`config.mk`:
```
export PLATFORM = asap7
export DESIGN_NAME = sevenseg_scan
export DESIGN_NICKNAME = d
export VERILOG_FILES = /design/src/rtl/sevenseg_pkg.sv /design/src/rtl/bcd_to_seg.sv /design/src/rtl/sevenseg_scan.sv
export SDC_FILE = /design/constraint.sdc
export NUM_CORES = 1
export LEC_CHECK = 0
export ABC_AREA = 1
export BUFFER_PORTS_ARGS = -buffer_cell BUFx4_ASAP7_75t_R
export CAP_MARGIN = 20
export CORE_MARGIN = 2.5
export CORE_UTILIZATION = 40
export CORNER = BC
export DETAILED_ROUTE_END_ITERATION = 12
export GPL_ROUTABILITY_DRIVEN = 0
export HOLD_SLACK_MARGIN = 15.0
export SYNTH_ARGS = -nofsm -noshare
export SYNTH_HDL_FRONTEND = slang
export SYNTH_HIERARCHICAL = 1
export SYNTH_MINIMUM_KEEP_SIZE = 0
export SYNTH_SLANG_ARGS = --single-unit
```
`constraint.sdc`:
```
# times in ps, capacitances in fF
create_clock -name clk100Mhz -period 284 [get_ports clk100Mhz]
set_input_delay 56.8 -clock clk100Mhz [delete_from_list [all_inputs] [get_ports clk100Mhz]]
set_output_delay 56.8 -clock clk100Mhz [all_outputs]
set_load 1 [all_outputs]
```
`src/rtl/sevenseg_pkg.sv`:
```
// Shared constants for the four-digit seven-segment scanner: segment
// patterns (active-low {g,f,e,d,c,b,a}), FSM encoding and default timing.
package sevenseg_pkg;

    localparam int REFRESH_DIV_DEFAULT = 100000;
    localparam int GAP_DEFAULT         = 500;

    localparam logic [6:0] SEG_0    = 7'b1000000;
    localparam logic [6:0] SEG_1    = 7'b1111001;
    localparam logic [6:0] SEG_2    = 7'b0100100;
    localparam logic [6:0] SEG_3    = 7'b0110000;
    localparam logic [6:0] SEG_4    = 7'b0011001;
    localparam logic [6:0] SEG_5    = 7'b0010010;
    localparam logic [6:0] SEG_6    = 7'b0000010;
    localparam logic [6:0] SEG_7    = 7'b1111000;
    localparam logic [6:0] SEG_8    = 7'b0000000;
    localparam logic [6:0] SEG_9    = 7'b0010000;
    localparam logic [6:0] SEG_DASH = 7'b0111111;
    localparam logic [6:0] SEG_OFF  = 7'b1111111;

    typedef enum logic {
        ST_GAP    = 1'b0,
        ST_ACTIVE = 1'b1
    } state_t;

endpackage

```
`src/rtl/bcd_to_seg.sv`:
```
// Nibble to active-low seven-segment pattern; non-decimal nibbles show a dash.
module bcd_to_seg
    import sevenseg_pkg::*;
(
    input  logic [3:0] nibble,
    output logic [6:0] seg
);

    // Pure lookup from BCD digit to segment pattern
    always_comb begin
        seg = SEG_DASH;
        case (nibble)
            4'd0:    seg = SEG_0;
            4'd1:    seg = SEG_1;
            4'd2:    seg = SEG_2;
            4'd3:    seg = SEG_3;
            4'd4:    seg = SEG_4;
            4'd5:    seg = SEG_5;
            4'd6:    seg = SEG_6;
            4'd7:    seg = SEG_7;
            4'd8:    seg = SEG_8;
            4'd9:    seg = SEG_9;
            default: seg = SEG_DASH;
        endcase
    end

endmodule

```
`src/rtl/sevenseg_scan.sv`:
```
// Time-multiplexed driver for a 4-digit common-anode display. The BCD value
// and decimal points are double-buffered; each digit slot starts with a dark
// dead time to stop ghosting, then lights one anode for the rest of the slot.
module sevenseg_scan
    import sevenseg_pkg::*;
#(
    parameter int REFRESH_DIV = REFRESH_DIV_DEFAULT,
    parameter int GAP         = GAP_DEFAULT
) (
    input  logic        clk100Mhz,
    input  logic        rst,
    input  logic [15:0] bcd,
    input  logic        update,
    input  logic [3:0]  dp_en,
    input  logic        blank_lz,
    output logic [3:0]  an,
    output logic [6:0]  seg,
    output logic        dp
);

    localparam int CNT_W = (REFRESH_DIV > 1) ? $clog2(REFRESH_DIV) : 1;
    localparam logic [CNT_W-1:0] CNT_MAX  = CNT_W'(REFRESH_DIV - 1);
    localparam logic [CNT_W-1:0] GAP_LAST = CNT_W'(GAP - 1);

    logic [15:0]      shadow_bcd;
    logic [3:0]       shadow_dp;
    logic [CNT_W-1:0] cnt;
    logic [1:0]       idx;
    state_t           state;
    state_t           state_next;
    logic             lit_q;
    logic             lit_use;
    logic             lead_zero;
    logic             blank_cur;
    logic             slot_start;
    logic [3:0]       nib;
    logic [6:0]       seg_dec;
    logic [3:0]       an_next;

    assign slot_start = (state == ST_GAP) && (cnt == '0);
    assign nib        = shadow_bcd[{idx, 2'b00} +: 4];

    bcd_to_seg u_dec (
        .nibble (nib),
        .seg    (seg_dec)
    );

    // Shadow registers: reload on every update strobe, read only at slot start
    always_ff @(posedge clk100Mhz) begin
        if (rst) begin
            shadow_bcd <= '0;
            shadow_dp  <= '0;
        end else if (update) begin
            shadow_bcd <= bcd;
            shadow_dp  <= dp_en;
        end
    end

    // Slot counter and digit index; the index advances on each slot wrap
    always_ff @(posedge clk100Mhz) begin
        if (rst) begin
            cnt <= '0;
            idx <= 2'd0;
        end else if (cnt == CNT_MAX) begin
            cnt <= '0;
            idx <= idx + 2'd1;
        end else begin
            cnt <= cnt + 1'b1;
        end
    end

    // Current digit is a leading zero when it and every higher digit are 0
    always_comb begin
        lead_zero = 1'b1;
        for (int i = 0; i < 4; i++) begin
            if ((i >= int'(idx)) && (shadow_bcd[4*i +: 4] != 4'd0)) begin
                lead_zero = 1'b0;
            end
        end
    end

    // A set decimal point keeps the digit visible even if it is a leading zero
    assign blank_cur = blank_lz && (idx != 2'd0) && !shadow_dp[idx] && lead_zero;

    // FSM state register
    always_ff @(posedge clk100Mhz) begin
        if (rst) begin
            state <= ST_GAP;
        end else begin
            state <= state_next;
        end
    end

    // FSM next state: dark for GAP cycles, lit until the slot wraps
    always_comb begin
        state_next = state;
        case (state)
            ST_GAP:    if (cnt == GAP_LAST) state_next = ST_ACTIVE;
            ST_ACTIVE: if (cnt == CNT_MAX)  state_next = ST_GAP;
            default:   state_next = ST_GAP;
        endcase
    end

    // FSM output: anode pattern that will be registered on the next edge.
    // With GAP=1 the slot start and the lit transition share a cycle, so the
    // freshly computed blanking decision is used instead of the stored one.
    always_comb begin
        lit_use = slot_start ? !blank_cur : lit_q;
        an_next = 4'b1111;
        if ((state_next == ST_ACTIVE) && lit_use) begin
            an_next = ~(4'b0001 << idx);
        end
    end

    // Registered display outputs; seg/dp latch once per slot at its start
    always_ff @(posedge clk100Mhz) begin
        if (rst) begin
            an    <= 4'b1111;
            seg   <= SEG_OFF;
            dp    <= 1'b1;
            lit_q <= 1'b0;
        end else begin
            an <= an_next;
            if (slot_start) begin
                lit_q <= !blank_cur;
                seg   <= blank_cur ? SEG_OFF : seg_dec;
                dp    <= blank_cur ? 1'b1 : ~shadow_dp[idx];
            end
        end
    end

endmodule

```
After elaboration in Yosys (flattened, before gate mapping). Memory sizes are Yosys's and may differ from the RTL's. Index checks and enable logic that the tools add are counted. W data, S select, Z words.

Muxes and demuxes: 12. Div/mod/pow operators: 0. $lt $le $gt $ge: 4. $mul: 0. Add/subtract/negate cells: 2. Bitwise gates (word level): 4. Shift-type cells: 2. Reductions and logical operators: 18. Equal/unequal tests: 2.

Operators by type and width (count): $add A17 B1 Y17 const B (1); $eq A17 B17 Y1 const B (1); $eq A17 B9 Y1 const B (1); $logic_not A17 Y1 (1); $reduce_bool A4 Y1 (4); $shiftx A16 B5 Y4 (1); $mux W1 (9); $logic_and A1 B1 Y1 (8); $mux W7 (1); $ge A1 B2 Y1 const A (2); $not A4 Y4 (1); $reduce_or A2 Y1 (2); $shl A1 B2 Y4 const A (1); $lt A2 B3 Y1 const B (1); $not A1 Y1 (3); $add A2 B1 Y2 const B (1); $bmux W1 S2 (1); $ge A2 B2 Y1 const A (1); $logic_not A1 Y1 (2); $pmux W1 S2 (1); $reduce_bool A2 Y1 (1).

Memories: 1. Bits in writable memories: 0. ROM bits: 112. Flip-flop bits (word level): 53. Bits in latches: 0.

Memories: (no name shown) (depth 16, width 7, read ports 1, clocked after Yosys merged registers in 0, wr ports 0, line bcd_to_seg.sv:12) `case (nibble)`.

Depth between registers and ports, before layout. Gate-level depths: netlist (run 1).

Word-level depth: 12. Depth in mapped cells: 13.

Cells and area by module. The synthesis (run 1) kept the hierarchy.

By module, submodules not included: sevenseg_scan (cells an instance 327, instances 1, area an instance 40.124 um^2); bcd_to_seg (cells an instance 24, instances 1, area an instance 2.697 um^2).

Worst setup path before layout (run 1). No wires, ideal clock.

Kind: register to register. Start point: register idx[0]. End point: register seg[3]. Buffers on the path: 2. Period minus slack after synthesis: 235.7 ps. Slack: 48.3 ps. Cell stages (with the launch flop): 14. Arrival time: 221.1 ps. Cells stage by stage: DFFHQNx1 BUFx2 INVx1 NOR2x1 AO22x1 AO221x1 BUFx6f INVx2 NAND2x2 OAI21x1 INVx2 NAND2x2 NOR2x1 OAI21x1.

Elaborated cells on any way between the ends: 20.

RTL lines: from (decl) (line sevenseg_scan.sv:28) `logic [1:0] idx;`; from (signal assigned) (line sevenseg_scan.sv:66) `idx <= idx + 2'd1;`; $shiftx A16 B5 Y4 (line sevenseg_scan.sv:41) `assign nib = shadow_bcd[{idx, 2'b00} +: 4];`; net nib[1] (line sevenseg_scan.sv:36) `logic [3:0] nib;`; $mem_v2 Z16 W7; net seg_dec[3] (line sevenseg_scan.sv:37) `logic [6:0] seg_dec;`; $mux W7 (line sevenseg_scan.sv:126) `seg <= blank_cur ? SEG_OFF : seg_dec;`; to (signal assigned) (line sevenseg_scan.sv:126); to (decl) (line sevenseg_scan.sv:17) `output logic [6:0] seg,`.

The timed path passes the listed nets, and every way through them passes these cells. The select of a mux whose other input is x is not followed. A chain may end at the register's enable or synchronous reset.

Worst setup path after layout (run 1).
Start point: register idx[1]. End point: register seg[3].

Same word-level chain as after synthesis.

==> impl_metrics.tcl, run 1 <==
set metrics [dict create \
    die_x_um 15.3 \
    hp-class "in2reg" \
    final_nets 405 \
    die_h_um 15.3 \
    cap_violations 0 \
    synth_seq_cells 53 \
    start_util 0.418 \
    clock_latency_ps 43 \
    wl_m2_um 358 \
    yosys.area.top_type_share 0.361 \
    startpoint "idx[1]$_SDFFE_PP0P_" \
    grt_max_degree 29 \
    slew_violations 0 \
    stdcell_area_um2 48.4 \
    cts_tree "built" \
    wl_m3_um 318 \
    cp.required_ps 317 \
    fill_cells 565 \
    regToRegEndpoint "seg[3]$_SDFFE_PP1P_" \
    final_common_cell "INVx1" \
    p_leak_uw 0.0297 \
    drtAntennaViolNets 0 \
    synthCells 351 \
    postPlaceCellArea_um2 47.5 \
    clock.fmax_mhz 4100 \
    layout_min_cycle_time_ps 244 \
    relSlewSlack 0.612 \
    synthesis.nets 375 \
    dr.pass1.iters 3 \
    cts_max_level 2 \
    cts_root_buf "BUFx2" \
    yosysSeqAreaShare 0.361 \
    grt_pass1_vias 2541 \
    ctsLongestPathBuffers 2 \
    cts-hold-fix-buffers 0 \
    dr_wl_m4_um 59 \
    final_cell_mix "INVx1, DFFHQNx1, NOR2x1, NAND2x1" \
    cp_cell_sequence "INVx1 > NOR2x1 > AO221x1 > INVx2 > NAND2x2 > OAI21x1 > INVx2 > NAND2x2 > NOR2x1 > OAI21x1" \
    critPathCaptureType "flip-flop" \
    yosysTopAreaCell "DFFHQNx1" \
    skew_ps 4.23 \
    irDropWorstVdd_uv 3970 \
    post_drt_via_cell_ratio 5.83 \
    synth.cell_area_um2 42.8 \
    r2r_slack_ps 40 \
    r2r_start "idx[1]$_SDFFE_PP0P_" \
    n_antenna_cell 0 \
    path_class "reg2reg" \
    drt_iter0_drc 43 \
    crit_path_max_fanout 7 \
    wl_per_cell_um 1.68 \
    cts_resized 0 \
    reg2regPathDepth 10 \
    post-cts-setup-buffers 0 \
    die_area_um2 236 \
    syn2layout_area_growth_pct 13.0 \
    via_count 2652 \
    arrival_ps 277 \
    wl_um 763 \
    syn_avg_cell_area_um2 0.122 \
    cts_buffers 5 \
    timing.final.setup_violations 0 \
    drc_errors 0 \
    core_um2 102 \
    timing.final.crit_share 0.860 \
    worstMarginPinSlew_ps 124 \
    ios 36 \
    ys_types 30 \
    max_stage_delay_ps 57 \
    synth_area_leaders "DFFHQNx1, NOR2x1, OA21x2, NAND2x1, OAI21x1" \
    globalRouteOverflowTotal 0 \
    yosysWarnings 33 \
    crit_slowest_cell "DFFHQNx1" \
    setup_tns_ps 0 \
    finalHoldViolCount 0 \
    status "completed" \
    clock-sinks 53 \
    rsz0062_at_grt "no" \
    drive_above_1_share 0.299 \
    min_path_cells 2 \
    dpl.hpwl_um 612 \
    cp-endpoint "seg[3]$_SDFFE_PP1P_" \
    io_buffers 35 \
    grt_pass1_wl_mm 1.24 \
    clk_pin_slew_ps 35 \
    num_rows 37 \
    grtUsageTotal 0.0407 \
    crit_path_start_kind "flip-flop" \
    power_density_mw_per_mm2 12300 \
]
layer usage:
layer  up-vias  part of all wire  GRT usage
M3          76              0.42     0.0686
M7           -                 0          0
M6           0                 0          0
M2        1384              0.47     0.0972
M5           0             0.034     0.0141
M4          20             0.077     0.0201
M1        1172                 -          -
through the flow:
| step | total power (µW) | setup slack (ps) | hold WS [ps] | instances | utilization |
|---|---|---|---|---|---|
| after global placement | 435 | 44.6 | 41.8 | 448 | 0.463 |
| after CTS | 600 | 40.0 | 22.4 | 455 | 0.472 |
| after detailed placement | 435 | 42.1 | 41.1 | 448 | 0.463 |
| final | 593 | 39.9 | 24.5 | 455 | 0.472 |
| after global routing | 612 | 31.6 | 22.1 | 455 | 0.472 |
| after floorplan | 408 | 48.3 | 40.0 | 351 | - |
synth_stat cells:
cell and number:
BUFx6f 3, AOI21x1 6, INVx2 7, NOR2x1 47
XNOR2x1 1, OA21x2 35, BUFx3 1, BUFx2 10
AOI211x1 2, AND2x2 12, AND3x1 18, NAND3x1 7
INVx1 54, AO22x1 4, AND3x4 1, AO21x1 5
OAI21x1 23, OA211x2 4, NAND2x2 3, XOR2x2 3
NOR2x2 1, OR2x2 1, DFFHQNx1 53, NAND2x1 37
AND4x1 1, AO31x2 1, XNOR2x2 2, NOR3x1 4
AO221x1 4, OR4x1 1
worst min-delay path by stage:
stage	end	from	slack [ps]
finish	idx[1]$_SDFFE_PP0P_	rst	24
global route	idx[1]$_SDFFE_PP0P_	rst	22
CTS	idx[1]$_SDFFE_PP0P_	rst	22
detailed placement	cnt[14]$_SDFF_PP0_	cnt[14]$_SDFF_PP0_	41
global placement	cnt[14]$_SDFF_PP0_	cnt[14]$_SDFF_PP0_	42
floorplan	cnt[14]$_SDFF_PP0_	cnt[14]$_SDFF_PP0_	40
critical path, delay by kind of cell, from the launching register on:
family / cells / cell delay, ps
buffers and inverters: 3 / 49
AOI/OAI and AO/OA: 3 / 71
and+or+nand+nor: 4 / 55
DFF: 1 / 57
layout make-up:
cell class	count	area (µm²)	area share
tap	74	2.16	0.0446
sequential	53	15.5	0.319
timing repair buffer	37	3.75	0.0774
clock buffer	7	0.919	0.0190
multi-input combinational	223	23.3	0.482
inverter	61	2.77	0.0572
registers in the layout, summed over array words and instances (netlist names):
| signal | flops |
|---|---|
| an | 4 |
| seg | 7 |
| shadow_bcd | 16 |
| dp | 1 |
| lit_q | 1 |
| cnt | 17 |
| state | 1 |
| shadow_dp | 4 |
| idx | 2 |
where the power goes:
group	total (µW)	switching [µW]	internal (µW)
Combinational	119	62.9	55.9
Clock	170	90.2	79.5
Sequential	305	7.97	297
logic make-up (layout without fill, tap and decap cells):
| logic type | count (synthesis) | in the layout | synth area share |
|---|---|---|---|
| AOI/OAI and AO/OA | 84 | 84 | 0.223 |
| DFF | 53 | 53 | 0.361 |
| xor gates and xnor gates | 6 | 6 | 0.0228 |
| buffers and inverters | 75 | 105 | 0.0940 |
| and+or+nand+nor | 133 | 133 | 0.299 |
Power figures use the tool's default switching activity.
==> inputs of run 2 (changes only) <==
--- a/config.mk
+++ b/config.mk
@@ -7,4 +7,3 @@
 export LEC_CHECK = 0
-export ABC_AREA = 1
-export BUFFER_PORTS_ARGS = -buffer_cell BUFx4_ASAP7_75t_R
+export BUFFER_PORTS_ARGS = -buffer_cell BUFx2_ASAP7_75t_R
 export CAP_MARGIN = 20
==> constraint.sdc (replaced) <==
# times in ps, capacitances in fF
create_clock -name clk100Mhz -period 284 [get_ports clk100Mhz]
set_input_delay 42.6 -clock clk100Mhz [delete_from_list [all_inputs] [get_ports clk100Mhz]]
set_output_delay 42.6 -clock clk100Mhz [all_outputs]
set_load 1 [all_outputs]
==> run 2 against run 1 <==
  * First-iteration DRC count rose by 120%
  * Non-clock buffer count rose by 23
  * Sequential power grew 2%
  * Register-to-register slack hardly changed
  * Maximum frequency down 0.51%
  * Critical endpoint unchanged
  * Largest cell class unchanged
==> impl_metrics.tcl, run 2 <==
set metrics [dict create \
    finalHoldWorstSlack_ps 17.5 \
    layout_min_cycle_time_ps 245 \
    drtAntennaViolNets 0 \
    power_frac_comb 0.182 \
    status "completed" \
    finalHoldViolCount 0 \
    async_reset_ff_frac 0 \
    grt_use_m3 0.0553 \
    clockPowerShare 0.288 \
    wl_per_cell_um 1.57 \
    cts_buffers 5 \
    wl_m2_um 321 \
    cts_tree "built" \
    top_regs "cnt: 17 flops, shadow_bcd: 16 flops, seg: 7 flops" \
    die_area_um2 221 \
    drc_errors 0 \
    dpl.hpwl_um 518 \
    p_leak_uw 0.0283 \
    clock-sinks 53 \
    synth.most_common_cell "DFFHQNx1" \
    setup_tns_ps 0 \
    cp.required_ps 317 \
    drive_above_1_share 0.421 \
    power_density_mw_per_mm2 13000 \
    rsz0062_at_grt "no" \
    synthesis.nets 327 \
    crit_path_max_fanout 20 \
    cts_root_buf "BUFx2" \
    crit_path_start_kind "flip-flop" \
    die_x_um 14.9 \
    arrival_ps 278 \
    n_antenna_cell 0 \
    final_common_cell "BUFx2" \
    ctsLongestPathBuffers 2 \
    grt_max_degree 26 \
    reg2regPathDepth 10 \
    critPathCaptureType "flip-flop" \
    yosysWarnings 33 \
    synth.cell_area_um2 39.0 \
    num_rows 35 \
    synthCells 303 \
    yosys.area.top_type_share 0.396 \
    busiest_layer "M2" \
    synth_seq_cells 53 \
    wl_um 665 \
    final_cell_mix "BUFx2, DFFHQNx1, INVx1, NAND2x1, OA211x2" \
    dr_wl_m4_um 59 \
    worstMarginPinSlew_ps 102 \
    final_nets 377 \
    syn2layout_area_growth_pct 15.4 \
    stdcell_area_um2 45.0 \
    intPower_uw 436 \
    hp-class "in2reg" \
    syn_avg_cell_area_um2 0.129 \
    wl_m3_um 262 \
    slew_violations 0 \
    grt_pass1_vias 2214 \
    timing.final.setup_violations 0 \
    skew_ps 6.01 \
    clock.fmax_mhz 4070 \
    drt_iter0_drc 96 \
    post_drt_via_cell_ratio 6.04 \
    globalRouteOverflowTotal 0 \
    use_m2 0.0882 \
    postPlaceCellArea_um2 42.6 \
    grtUsageTotal 0.0360 \
    fill_cells 513 \
    core_um2 92.9 \
    irDropWorstVdd_uv 3150 \
    clk_pin_slew_ps 36 \
    seqPwrFrac 0.530 \
    top_register "cnt" \
    path_class "reg2reg" \
    synth_area_leaders "DFFHQNx1, OA211x2, NAND2x1, AND2x2, OAI21x1" \
    crit_slowest_cell "DFFHQNx1" \
    clock_latency_ps 44 \
    p_sw_uw 148 \
    cap_violations 0 \
    max_stage_delay_ps 41 \
    grt_util_m4 0.0243 \
    post-cts-setup-buffers 0 \
    timing.final.crit_share 0.864 \
    grt_pass1_wl_mm 1.07 \
    relSlewSlack 0.680 \
    ys_types 34 \
    die_h_um 14.9 \
    via_count 2561 \
    start_util 0.420 \
    swShare 0.253 \
    cp_cell_sequence "BUFx3 > NAND2x1 > OA211x2 > AO21x1 > INVx1 > AND4x1 > OR3x2 > INVx1 > OA211x2 > OAI21x1" \
    yosysTopAreaCell "DFFHQNx1" \
    largest_reg_flops 17 \
    cts_max_level 2 \
    min_path_cells 2 \
    synth_flop_cell "DFFHQNx1" \
    io_buffers 35 \
    synth_common_cells "DFFHQNx1, INVx1, NAND2x1" \
    dr.pass1.iters 4 \
    yosysSeqAreaShare 0.396 \
    ios 36 \
]
## run 2: repair_timing
action | CTS | global route
resized for setup | 0 | 0
hold buffers | 1 | 19
endpoints found under the hold margin | 1 | 19
## run 2: kinds of logic (layout without fill, tap and decap cells)
kind of cell    count (synthesis)  after routing  synth area share
compound gates                 68             68             0.200
flops                          53             53             0.396
buf+inv                        55            106            0.0823
simple gates                  120            120             0.292
xor+xnor                        7              7            0.0288
## run 2: layer usage
| metal | vias up | share of wire |
|---|---|---|
| M7 | - | 0 |
| M6 | 0 | 0 |
| M5 | 0 | 0.032 |
| M4 | 14 | 0.089 |
| M3 | 80 | 0.39 |
| M2 | 1333 | 0.48 |
| M1 | 1134 | - |
## run 2: cell type report
cell class | count | area, µm² | area share
well taps | 70 | 2.04 | 0.0454
clock buffers | 8 | 0.948 | 0.0211
flip-flops and latches | 53 | 15.5 | 0.344
inverters | 38 | 1.71 | 0.0379
multi-input cells | 195 | 20.3 | 0.452
repair buffers | 60 | 4.51 | 0.100
## run 2: power groups by stage
stage	Combinational, µW	Clock (µW)	Sequential [µW]
after global placement	101	0	320
after detailed placement	101	0	320
after floorplan	85.2	0	319
after CTS	102	171	310
after global routing	113	179	311
final	106	168	310
## run 2: worst paths after layout
kind,slack (ps),start,end
max,39,idx[0]$_SDFFE_PP0P_,seg[3]$_SDFFE_PP1P_
min,17,dp_en[0],shadow_dp[0]$_SDFFE_PP0P_
max reg2reg,39,idx[0]$_SDFFE_PP0P_,seg[3]$_SDFFE_PP1P_
min reg2reg,48,seg[3]$_SDFFE_PP1P_,seg[3]$_SDFFE_PP1P_
## run 2: per-stage QoR
stage          total power, µW  std cells   util  setup WS [ps]
2_1_floorplan              404        303      -           27.1
4_1_cts                    583        405  0.469           41.4
3_5_place_dp               422        396  0.458           44.1
5_1_grt                    603        424  0.484           29.5
3_3_place_gp               421        396  0.458           46.7
6_report                   584        424  0.484           38.6
## run 2: worst max-delay path, delay by kind of cell, from the launching register on
kind                   cells  cell delay, ps
buffers and inverters      3              56
AOI/OAI and AO/OA          4              87
DFF                        1              41
and+or+nand+nor            3              46
==> inputs of run 3 (changes only) <==
- ABC_AREA: default -> 1
- CORE_UTILIZATION: 40 -> 30
==> run 3 against run 2 <==
  * Clock power is 13% higher
  * Die area grew 30%
  * Register-to-register slack got worse by 3 ps
  * Setup slack worse by 2.8 ps
  * Combinational power is 11% higher
  * Final area grew 9.8%
==> impl_metrics.tcl, run 3 (synthesis gave the netlist of run 1 again) <==
set metrics [dict create \
    crit_family "compound AO/OA/AOI/OAI gates" \
    core_um2 138 \
    cts_root_buf "BUFx4" \
    path_buf_inv 3 \
    wl_um 787 \
    crit_slowest_cell "DFFHQNx1" \
    largest_reg_flops 17 \
    grt_pass1_vias 2772 \
    final_cell_mix "BUFx2, INVx1, DFFHQNx1, NOR2x1, NAND2x1" \
    top_register "cnt" \
    finalHoldViolCount 0 \
    grtUsageTotal 0.0359 \
    seqPwrFrac 0.497 \
    r2r_slack_ps 36 \
    timing.final.crit_share 0.874 \
    cp_cell_sequence "INVx1 > NOR2x1 > AO221x1 > INVx2 > NAND2x2 > OAI21x1 > INVx2 > NAND2x2 > NOR2x1 > OAI21x1" \
    power_density_mw_per_mm2 12400 \
    path_depth 10 \
    relSlewSlack 0.609 \
    critPathCaptureType "flip-flop" \
    timing.final.setup_violations 0 \
    cp.required_ps 318 \
    r2r_start "idx[1]$_SDFFE_PP0P_" \
    worstMarginPinSlew_ps 125 \
    die_x_um 16.9 \
    status "completed" \
    irDropWorstVdd_uv 3110 \
    wl_per_cell_um 1.61 \
    drtAntennaViolNets 0 \
    ctsLongestPathBuffers 2 \
    p_leak_uw 0.0291 \
    slew_violations 0 \
    dpl.hpwl_um 638 \
    dp_slack_ps 37.2 \
    drc_errors 0 \
    clock-sinks 53 \
    hp-class "in2reg" \
    clockPowerShare 0.310 \
    globalRouteOverflowTotal 0 \
    crit_path_max_fanout 7 \
    final_nets 426 \
    cap_violations 0 \
    max_stage_delay_ps 55 \
    syn2layout_area_growth_pct 15.4 \
    rsz0062_at_grt "no" \
    clock.fmax_mhz 4030 \
    grt_pass1_wl_mm 1.34 \
    startpoint "idx[1]$_SDFFE_PP0P_" \
    drt_iter0_drc 25 \
    die_area_um2 287 \
    num_rows 43 \
    crit_path_start_kind "flip-flop" \
    arrival_ps 282 \
    cts_buffers 5 \
    worst_slack_ps 35.8 \
    dr.pass1.iters 4 \
    final_common_cell "BUFx2" \
    top_regs "cnt: 17 flops, shadow_bcd: 16 flops, seg: 7 flops" \
    post_drt_via_cell_ratio 5.73 \
    p_sw_uw 164 \
    reg2regPathDepth 10 \
    clock_latency_ps 45 \
    path_class "reg2reg" \
    setup_tns_ps 0 \
    cts_max_level 2 \
    cp-endpoint "seg[3]$_SDFFE_PP1P_" \
    drive_above_1_share 0.336 \
    start_util 0.310 \
    via_count 2796 \
    clk_pin_slew_ps 22 \
    regToRegEndpoint "seg[3]$_SDFFE_PP1P_" \
    intPower_uw 447 \
    swShare 0.269 \
    power_frac_comb 0.193 \
    skew_ps 2.93 \
    layout_min_cycle_time_ps 248 \
    cts_tree "built" \
    die_h_um 16.9 \
    grt_max_degree 29 \
    n_antenna_cell 0 \
    io_buffers 35 \
    ios 36 \
    power.total_uw 611 \
]
==> run 3: cell count changes in the layout (fill, tap and decap cells not counted), moves of 18 or more <==
cell / before / now
OA21x2: 1 / 35
NOR2x1: 6 / 47
OA211x2: 33 / 4
INVx1: 36 / 54
==> run 3: what timing repair did <==
item | in CTS | in global routing
hold endpoints to repair | 22 | 0
setup buffers | 0 | 0
hold buffers | 21 | 0
gates resized for setup | 0 | 0
==> run 3: area by class of cell <==
type	instances	area, µm²
Clock buffer	7	1.06
Fill cell	690	88.5
Inverter	61	2.77
Multi-Input combinational cell	223	23.3
Sequential cell	53	15.5
Tap cell	86	2.51
Timing Repair Buffer	58	4.26
==> run 3: layer usage <==
layer,vias to the layer above,track usage,wire length (µm)
M6,0,0,0
M3,94,0.0620,336
M5,0,0.0134,26
M7,-,0,0
M2,1469,0.0851,365
M4,19,0.0157,58
M1,1214,-,-
==> run 3: stage by stage <==
stage	instances	instance area [µm²]	hold WS, ps	util
finish	488	49.4	21.1	0.358
global route	488	49.4	19.1	0.358
CTS	488	49.4	19.8	0.358
detailed placement	460	46.8	41.2	0.339
global placement	460	46.8	41.8	0.339
floorplan	351	42.8	37.3	-
==> run 3: worst register-to-register path, stage by stage, from the launching register on <==
cell and delay, ps:
DFFHQNx1 55, INVx1 29, NOR2x1 27, AO221x1 50, INVx2 16, NAND2x2 12, OAI21x1 13, INVx2 8
NAND2x2 7, NOR2x1 9, OAI21x1 10
==> run 3: how the worst min path moves through the flow <==
stage,from,depth (start not counted),endpoint
2_1_floorplan,rst,1,idx[1]$_SDFFE_PP0P_
3_3_place_gp,cnt[14]$_SDFF_PP0_,1,cnt[14]$_SDFF_PP0_
3_5_place_dp,cnt[14]$_SDFF_PP0_,1,cnt[14]$_SDFF_PP0_
4_1_cts,bcd[15],3,shadow_bcd[15]$_SDFFE_PP0P_
5_1_grt,bcd[8],3,shadow_bcd[8]$_SDFFE_PP0P_
6_report,bcd[12],3,shadow_bcd[12]$_SDFFE_PP0P_
==> run 3: power groups by stage <==
stage / combinational [µW] / clock, µW / sequential (µW)
4_1_cts: 120 / 194 / 304
5_1_grt: 126 / 201 / 305
3_5_place_dp: 113 / 0 / 315
6_report: 118 / 190 / 304
3_3_place_gp: 112 / 0 / 315
2_1_floorplan: 93.5 / 0 / 314
